### config.mk
export PLATFORM = ihp-sg13g2
export DESIGN_NAME = tc_pu_drain
export DESIGN_NICKNAME = d
export VERILOG_FILES = /design/src/rtl/tc_pu_drain.sv
export SDC_FILE = /design/constraint.sdc
export NUM_CORES = 1
export LEC_CHECK = 0
export BUFFER_PORTS_ARGS = -buffer_cell sg13g2_buf_2
export CAP_MARGIN = 20
export CORE_ASPECT_RATIO = 1.2
export CORE_UTILIZATION = 65
export CTS_CLUSTER_SIZE = 7
export DETAILED_ROUTE_END_ITERATION = 10
export PLACE_DENSITY = 0.95
export SLEW_MARGIN = 40
export SYNTH_ARGS = -nofsm -noshare
export SYNTH_HDL_FRONTEND = slang
export SYNTH_SLANG_ARGS = --single-unit
### constraint.sdc
create_clock -name clk -period 10.8 [get_ports clk]
set_input_delay 0.54 -clock clk [delete_from_list [all_inputs] [get_ports clk]]
set_output_delay 0.54 -clock clk [all_outputs]
set_load 0.01 [all_outputs]
### src/rtl/tc_pu_drain.sv
// rtl/tc_pu_drain.sv - PU accumulator drain: 2-entry vector FIFO, requantize, serialize one element per beat
module tc_pu_drain #(
    parameter int N_UNIT  = 4,
    parameter int DW_ADD  = 32,
    parameter int DW_OUT  = 8,
    parameter int SHIFT_W = 5
) (
    input  logic                     clk,
    input  logic                     reset,
    input  logic [N_UNIT*DW_ADD-1:0] acc_in,
    input  logic                     acc_done,
    input  logic [SHIFT_W-1:0]       shift,
    input  logic                     relu_en,
    output logic [DW_OUT-1:0]        out_data,
    output logic                     out_valid,
    input  logic                     out_ready,
    output logic                     out_last,
    output logic                     busy,
    output logic                     drop,
    input  logic                     drop_clr
);

    localparam int IW = (N_UNIT > 1) ? $clog2(N_UNIT) : 1;
    localparam logic [IW-1:0] LAST_IDX = IW'(N_UNIT - 1);
    localparam logic signed [DW_ADD:0] OMAX = (DW_ADD+1)'((1 << (DW_OUT - 1)) - 1);
    localparam logic signed [DW_ADD:0] OMIN = -OMAX - 1;

    typedef enum logic {S_EMPTY, S_DRAIN} state_t;

    state_t                    state, state_nx;
    logic [N_UNIT*DW_ADD-1:0]  head_acc, head_acc_nx, tail_acc, tail_acc_nx;
    logic [SHIFT_W-1:0]        head_sh, head_sh_nx, tail_sh, tail_sh_nx;
    logic                      head_relu, head_relu_nx, tail_relu, tail_relu_nx;
    logic [1:0]                cnt, cnt_nx, cnt_after;
    logic [IW-1:0]             idx, idx_nx;
    logic [DW_OUT-1:0]         data_nx;
    logic                      beat, pop, push, drop_set;

    // Round-half-up, arithmetic shift, optional ReLU, then saturate to DW_OUT.
    function automatic logic [DW_OUT-1:0] requant(input logic [DW_ADD-1:0] x,
                                                  input logic [SHIFT_W-1:0] sh,
                                                  input logic relu);
        logic signed [DW_ADD:0] s;
        logic signed [DW_ADD:0] r;
        s = {x[DW_ADD-1], x};
        if (sh != '0)
            s = s + ((DW_ADD+1)'(1) << (sh - SHIFT_W'(1)));
        r = s >>> sh;
        if (relu && r[DW_ADD])
            r = '0;
        if (r > OMAX)
            r = OMAX;
        else if (r < OMIN)
            r = OMIN;
        return r[DW_OUT-1:0];
    endfunction

    assign busy      = (state == S_DRAIN);
    assign out_valid = busy;
    assign out_last  = busy & (idx == LAST_IDX);

    always_comb begin
        head_acc_nx  = head_acc;
        head_sh_nx   = head_sh;
        head_relu_nx = head_relu;
        tail_acc_nx  = tail_acc;
        tail_sh_nx   = tail_sh;
        tail_relu_nx = tail_relu;
        state_nx     = state;

        beat      = out_valid & out_ready;
        pop       = beat & (idx == LAST_IDX);
        cnt_after = cnt - {1'b0, pop};
        push      = acc_done & (cnt_after != 2'd2);
        drop_set  = acc_done & (cnt_after == 2'd2);

        if (pop) begin
            head_acc_nx  = tail_acc;
            head_sh_nx   = tail_sh;
            head_relu_nx = tail_relu;
        end
        // A push lands in whichever slot is free after this cycle's pop.
        if (push) begin
            if (cnt_after == 2'd0) begin
                head_acc_nx  = acc_in;
                head_sh_nx   = shift;
                head_relu_nx = relu_en;
            end else begin
                tail_acc_nx  = acc_in;
                tail_sh_nx   = shift;
                tail_relu_nx = relu_en;
            end
        end
        cnt_nx = cnt_after + {1'b0, push};

        if (beat)
            idx_nx = (idx == LAST_IDX) ? '0 : idx + IW'(1);
        else
            idx_nx = idx;

        case (state)
            S_EMPTY: if (acc_done) state_nx = S_DRAIN;
            S_DRAIN: if (pop && cnt == 2'd1 && !acc_done) state_nx = S_EMPTY;
            default: state_nx = S_EMPTY;
        endcase

        // out_data is registered with the element that will be presented next cycle.
        if (cnt_nx != 2'd0)
            data_nx = requant(head_acc_nx[DW_ADD*idx_nx +: DW_ADD], head_sh_nx, head_relu_nx);
        else
            data_nx = '0;
    end

    always_ff @(posedge clk or negedge reset) begin
        if (!reset) begin
            state     <= S_EMPTY;
            head_acc  <= '0;
            head_sh   <= '0;
            head_relu <= 1'b0;
            tail_acc  <= '0;
            tail_sh   <= '0;
            tail_relu <= 1'b0;
            cnt       <= 2'd0;
            idx       <= '0;
            out_data  <= '0;
            drop      <= 1'b0;
        end else begin
            state     <= state_nx;
            head_acc  <= head_acc_nx;
            head_sh   <= head_sh_nx;
            head_relu <= head_relu_nx;
            tail_acc  <= tail_acc_nx;
            tail_sh   <= tail_sh_nx;
            tail_relu <= tail_relu_nx;
            cnt       <= cnt_nx;
            idx       <= idx_nx;
            out_data  <= data_nx;
            if (drop_set)
                drop <= 1'b1;
            else if (drop_clr)
                drop <= 1'b0;
        end
    end

endmodule

==> results of run 1 <==
[kinds of logic after synthesis]
logic type,share of synthesized area
xor gates and xnor gates,0.0134
DFF,0.311
AOI/OAI and AO/OA,0.124
and+or+nand+nor,0.308
muxes,0.117
buffers and inverters,0.126
[routing by layer]
| metal | GRT usage | vias up |
|---|---|---|
| Metal4 | 0.0521 | 140 |
| Metal3 | 0.242 | 3142 |
| Metal5 | 0.000278 | - |
| Metal2 | 0.417 | 12400 |
| Metal1 | - | 11400 |
[worst max path at each step]
stage / from / to / slack (ns)
finish: out_ready / out_data[0] / 4.30
detailed placement: out_ready / out_data[0] / 4.47
floorplan: out_ready / out_data[6] / 6.73
CTS: busy / out_data[0] / 4.64
global route: busy / out_data[0] / 4.00
global placement: out_ready / out_data[1] / 4.85
[registers in the layout, indices dropped and copies added (netlist names)]
signal     cells
cnt            2
drop           1
busy           1
head_relu      1
tail_sh        5
head_acc     128
head_sh        5
idx            2
tail_acc     128
out_data       8
tail_relu      1
[worst max-delay path: cells and delay by family]
| kind | cells | cell delay, ns |
|---|---|---|
| buffers and inverters | 11 | 2.12 |
| AND/OR/NAND/NOR | 9 | 1.96 |
| AO/OA/AOI/OAI | 5 | 1.13 |
| multiplexers | 3 | 0.55 |
| XOR/XNOR | 2 | 0.34 |
[cell type report]
type | count | area [um^2] | share of cell area
inverter | 93 | 515 | 0.0112
clock buffer | 58 | 2630 | 0.0573
sequential | 282 | 13800 | 0.301
timing repair buffer | 520 | 4050 | 0.0881
multi-input combinational | 2216 | 24900 | 0.543
[metrics by stage]
stage	setup slack (ns)	cell area, um^2
3_3_place_gp	4.85	43300
3_5_place_dp	4.47	43300
4_1_cts	4.64	45900
2_1_floorplan	6.73	44400
5_1_grt	4.00	45900
6_report	4.30	45900
[cell usage after synthesis (25+ instances only)]
library cell	number	area, um^2
mux4_1	38	1450
a21oi_1	116	1050
or4_1	72	1050
a22oi_1	64	694
dfrbpq_1	282	13800
xnor2_1	31	450
buf_4	87	1260
a21o_1	52	660
buf_8	62	1460
nor2_1	206	1500
nand3_1	271	2460
nor4_1	33	359
nor2b_1	29	263
o21ai_1	178	1610
nor3_1	176	1600
inv_1	90	490
and3_1	66	838
or2_1	25	227
nand2_1	193	1400
and4_1	46	668
buf_2	94	853
buf_1	126	914
and2_1	84	762
nand2b_1	51	463
mux2_1	204	3700
a221oi_1	97	1410
nand4_1	97	1060
==> impl_metrics.env, run 1 <==
export IMPL_ioPinCount=151
export IMPL_drv_cap=0
export IMPL_h_tree_depth=3
export IMPL_hold_slack_ns=0.294
export IMPL_status="finished clean"
export IMPL_finalSetupViolCount=0
export IMPL_r2r_slack_ns=4.34
export IMPL_worst_pin_slew_ns=1.26
export IMPL_dr_wl_metal3_mm=46.7
export IMPL_taps=0
export IMPL_routed_wl_mm=119
export IMPL_std_cell_rows=75
export IMPL_worstRegToRegCells=29
export IMPL_grt_pass1_wl_mm=181
export IMPL_crit_fanout=8
export IMPL_grt_max_degree=9
export IMPL_cp_data_required_time_ns=10.96
export IMPL_drv_fanout=0
export IMPL_wire_per_inst_um=37.5
export IMPL_grt_pass1_vias=25000
export IMPL_core_area_mm2=0.0675
export IMPL_skew_ns=0.0134
export IMPL_metal4WireLength_mm=22.1
export IMPL_clkTransAtPathRegs_ns=0.02
export IMPL_drt_pass1_iter_count=5
export IMPL_nets=3302
export IMPL_antenna_found_initial=0
export IMPL_min_period_ns=6.50
export IMPL_slowest_stage="nand4_1"
export IMPL_slew_limit_headroom=0.496
export IMPL_drc=0
export IMPL_highest_layer="Metal5"
export IMPL_dp_cells=3111
export IMPL_num_vias=27100
export IMPL_layout_common_cells="buf_1, dfrbpq_1, nand3_1"
export IMPL_worstReg2RegEnd="out_data[0]"
export IMPL_cts_buffers=50
export IMPL_grt_usage=0.173
export IMPL_synth_cell_types=43
export IMPL_wl_metal2_mm=49.0
export IMPL_hp_start="drop"
export IMPL_gp_congestion=0.674
export IMPL_ant_nets=0
export IMPL_post_cts_resized=0
export IMPL_drt_iter0_markers=3480
export IMPL_dp_hpwl_mm=86.8
export IMPL_n_antenna_cell=0
export IMPL_ys_seq_elements=282
export IMPL_start_kind="input port"
export IMPL_cpPeakStageDelay_ns=0.34
export IMPL_cts_setup_buffers=0
export IMPL_crit_type="input port to flop"
export IMPL_syn_area_mm2=0.0444
export IMPL_synth_seq_area_share=0.311
export IMPL_initial_core_util=0.657
export IMPL_dieHeight_um=321
export IMPL_stdcell_count=3169
export IMPL_tns_ns=0
export IMPL_synthesis_nets=3112
export IMPL_cts_tree="done"
export IMPL_ys_flop_type="dfrbpq_1"
export IMPL_clk_latency_ns=0.28
export IMPL_die_w_um=273
export IMPL_rsz0062_at_grt="no"
export IMPL_synthToLayoutAreaGrowth_pct=3.60
export IMPL_clk_path_buf_depth=3
export IMPL_worst_hold_path_endpoint="drop"
export IMPL_final_common_cell="buf_1"
export IMPL_avgSynthCellArea_um2=14.9
export IMPL_die_area_mm2=0.0878
export IMPL_cp_common_cell="buf_1"
export IMPL_slew_viol_final=0
export IMPL_nFillCells=2881
export IMPL_yosys_warnings=1
export IMPL_drive_gt1_frac=0.0783
export IMPL_hold_path_class="flop to flop"
export IMPL_vias_per_cell=8.56
export IMPL_postSynthCellCount=2973
export IMPL_numPortBuffers=150
export IMPL_endpoint_kind="flop"
export IMPL_overflow=0
export IMPL_hold_viol=0
export IMPL_hold_depth=2
export IMPL_cp_arrival_ns=6.66
export IMPL_post_route_period_util=0.601
export IMPL_utilization=0.681
export IMPL_cts_root_buffer="buf_16"
export IMPL_r2r_start="busy"
export IMPL_cts_hold_buf=0
export IMPL_cts_sink_count=282
export IMPL_max_freq_ghz=0.154
Power of run 1 is not shown: default switching activity piles up to over one toggle a cycle in this logic, so the estimate is an artifact.
==> inputs of run 2 (changes only) <==
--- a/config.mk
+++ b/config.mk
@@ -5,13 +5,14 @@
 export SDC_FILE = /design/constraint.sdc
 export NUM_CORES = 1
 export LEC_CHECK = 0
+export ABC_AREA = 1
 export BUFFER_PORTS_ARGS = -buffer_cell sg13g2_buf_2
 export CAP_MARGIN = 20
 export CORE_ASPECT_RATIO = 1.2
-export CORE_UTILIZATION = 65
+export CORE_UTILIZATION = 61
 export CTS_CLUSTER_SIZE = 7
 export DETAILED_ROUTE_END_ITERATION = 10
-export PLACE_DENSITY = 0.95
+export PLACE_DENSITY = 0.94
 export SLEW_MARGIN = 40
 export SYNTH_ARGS = -nofsm -noshare
 export SYNTH_HDL_FRONTEND = slang
==> constraint.sdc (replaced) <==
create_clock -name clk -period 6.7 [get_ports clk]
set_input_delay 0.335 -clock clk [delete_from_list [all_inputs] [get_ports clk]]
set_output_delay 0.335 -clock clk [all_outputs]
set_load 0.01 [all_outputs]
==> run 2 against run 1 <==
  * Sequential share of layout area increased by 9.9 points
  * Non-clock buffer count shrank 145
  * Worst setup slack got worse by 3.7 ns
  * Hold slack worse by 0.081 ns
  * Area after synthesis shrank 30%
  * Clock-buffer cell count unchanged
  * Core utilization up 1.4 points
  * First-iteration DRC count shrank 64%
  * Global-route usage decreased by 4.1 points
  * Wire length shrank 42%
  * Sequential cell count stayed put
  * Critical path depth rose by 22
==> impl_metrics.env, run 2 <==
export IMPL_synthToLayoutAreaGrowth_pct=11.5
export IMPL_wl_metal2_mm=36.0
export IMPL_cts_tree="done"
export IMPL_gp_congestion=0.529
export IMPL_dp_hpwl_mm=50.6
export IMPL_status="finished clean"
export IMPL_dieHeight_um=282
export IMPL_drv_cap=0
export IMPL_hold_path_class="input port to flop"
export IMPL_routed_wl_mm=69.4
export IMPL_synth_top_area_share=0.446
export IMPL_r2r_slack_ns=0.60
export IMPL_drt_pass1_iter_count=5
export IMPL_die_w_um=241
export IMPL_yosys_warnings=1
export IMPL_postSynthCellCount=2060
export IMPL_n_antenna_cell=0
export IMPL_highest_layer="Metal5"
export IMPL_ioPinCount=151
export IMPL_r2r_start="busy"
export IMPL_grt_pass1_wl_mm=108
export IMPL_cts_sink_count=282
export IMPL_rsz0062_at_grt="no"
export IMPL_grt_max_degree=9
export IMPL_slowest_stage="nand3_1"
export IMPL_vias_per_cell=6.95
export IMPL_clk_path_buf_depth=3
export IMPL_hold_depth=3
export IMPL_cts_root_buffer="buf_8"
export IMPL_worstRegToRegCells=52
export IMPL_drt_iter0_markers=1259
export IMPL_crit_fanout=8
export IMPL_synth_cell_types=33
export IMPL_seq_area_mm2=0.0138
export IMPL_cts_hold_buf=0
export IMPL_grt_pass1_vias=15400
export IMPL_layout_common_cells="nand2_1, dfrbpq_1, buf_1"
export IMPL_dpl_cell_area_mm2=0.0321
export IMPL_cts_setup_buffers=0
export IMPL_skew_ns=0.0151
export IMPL_synth_seq_area_share=0.446
export IMPL_numPortBuffers=150
export IMPL_clk_latency_ns=0.32
export IMPL_yosysTopAreaCell="dfrbpq_1"
export IMPL_utilization=0.695
export IMPL_startpoint="busy"
export IMPL_endpoint_kind="flop"
export IMPL_cts_buffers=50
export IMPL_h_tree_depth=3
export IMPL_slew_limit_headroom=0.819
export IMPL_crit_path_end="out_data[1]"
export IMPL_taps=0
export IMPL_metal4WireLength_mm=6.91
export IMPL_drive_gt1_frac=0.135
export IMPL_overflow=0
export IMPL_die_area_mm2=0.0679
export IMPL_max_freq_ghz=0.164
export IMPL_synthTopCellsByArea="dfrbpq_1, mux2_1, nand2_1, a21oi_1, o21ai_1"
export IMPL_hold_viol=0
export IMPL_initial_core_util=0.624
export IMPL_worstReg2RegEnd="out_data[1]"
export IMPL_synth_top_cells_by_count="nand2_1, dfrbpq_1, a21oi_1"
export IMPL_ys_flop_type="dfrbpq_1"
export IMPL_nets=2485
export IMPL_synth_most_common_cell="nand2_1"
export IMPL_nFillCells=2135
export IMPL_design_area_mm2=0.0346
export IMPL_ys_seq_elements=282
export IMPL_post_route_period_util=0.911
export IMPL_syn_area_mm2=0.0310
export IMPL_wire_per_inst_um=29.5
export IMPL_post_cts_resized=0
export IMPL_final_common_cell="nand2_1"
export IMPL_avgSynthCellArea_um2=15.0
export IMPL_cp_common_cell="nand2_2"
export IMPL_cpPeakStageDelay_ns=0.39
export IMPL_num_vias=16300
export IMPL_start_kind="flop"
export IMPL_finalSetupViolCount=0
export IMPL_grt_usage=0.132
export IMPL_antenna_found_initial=0
export IMPL_core_area_mm2=0.0497
export IMPL_tns_ns=0
export IMPL_slew_viol_final=0
export IMPL_crit_type="flop to flop"
export IMPL_ant_nets=0
export IMPL_cp_data_required_time_ns=6.89
export IMPL_drv_fanout=0
export IMPL_dr_wl_metal3_mm=26.5
export IMPL_reg_top3="head_acc (128), tail_acc (128), out_data (8)"
export IMPL_clkTransAtPathRegs_ns=0.03
export IMPL_multi_input_area_mm2=0.0147
export IMPL_worst_pin_slew_ns=0.454
export IMPL_std_cell_rows=64
export IMPL_cp_arrival_ns=6.29
export IMPL_min_period_ns=6.10
export IMPL_synthesis_nets=2199
export IMPL_drc=0
==> run 2: cell count changes after synthesis, moves of 72 or more <==
cell | previous run | this run
nor3_1 | 176 | 14
nand3_1 | 271 | 124
nand2_1 | 193 | 316
a21oi_1 | 116 | 216
nand2b_1 | 51 | 149
a221oi_1 | 97 | 2
nand4_1 | 97 | 13
and2_1 | 84 | 7
buf_1 | 126 | 53
mux2_1 | 204 | 132
or4_1 | 72 | 0
==> run 2: worst min-delay path by stage <==
stage                     startpoint           end  slack, ns
after floorplan           tail_sh[1]    tail_sh[1]       0.27
after detailed placement  tail_sh[4]    tail_sh[4]       0.28
after global placement    tail_sh[3]    tail_sh[3]       0.28
after global routing      acc_in[79]  tail_acc[79]       0.17
after CTS                   drop_clr          drop       0.19
final                     acc_in[47]  head_acc[47]       0.21
==> run 2: stage by stage <==
stage / hold slack, ns / setup slack [ns] / cells
floorplan: 0.266 / 2.24 / 2060
finish: 0.213 / 0.599 / 2352
detailed placement: 0.283 / 0.697 / 2294
global route: 0.172 / 0.0339 / 2352
global placement: 0.276 / 1.11 / 2294
CTS: 0.193 / 0.772 / 2352
==> run 2: routing by layer <==
metal / GRT usage / vias up
Metal1: - / 7615
Metal2: 0.357 / 7665
Metal3: 0.176 / 1054
Metal4: 0.0138 / 11
Metal5: 0 / -
==> run 2: final cells by class <==
cell class	instances	area share
flip-flops and latches	282	0.400
inverters	96	0.0172
multi-input cells	1541	0.426
repair buffers	375	0.0866
clock buffers	58	0.0705
==> run 2: cells by family after synthesis <==
| logic type | share of synthesized area |
|---|---|
| flops | 0.446 |
| simple gates | 0.253 |
| buf+inv | 0.0797 |
| compound gates | 0.130 |
| mux | 0.0773 |
| xor+xnor | 0.0145 |
==> run 2: worst max-delay path: cells and delay by family, from the launching register on <==
| family | cells | cell delay [ns] |
|---|---|---|
| buffers and inverters | 10 | 1.75 |
| AO/OA/AOI/OAI | 4 | 0.50 |
| flip-flops | 1 | 0.22 |
| AND/OR/NAND/NOR | 38 | 3.54 |
Power of run 2 is left out for the same reason.
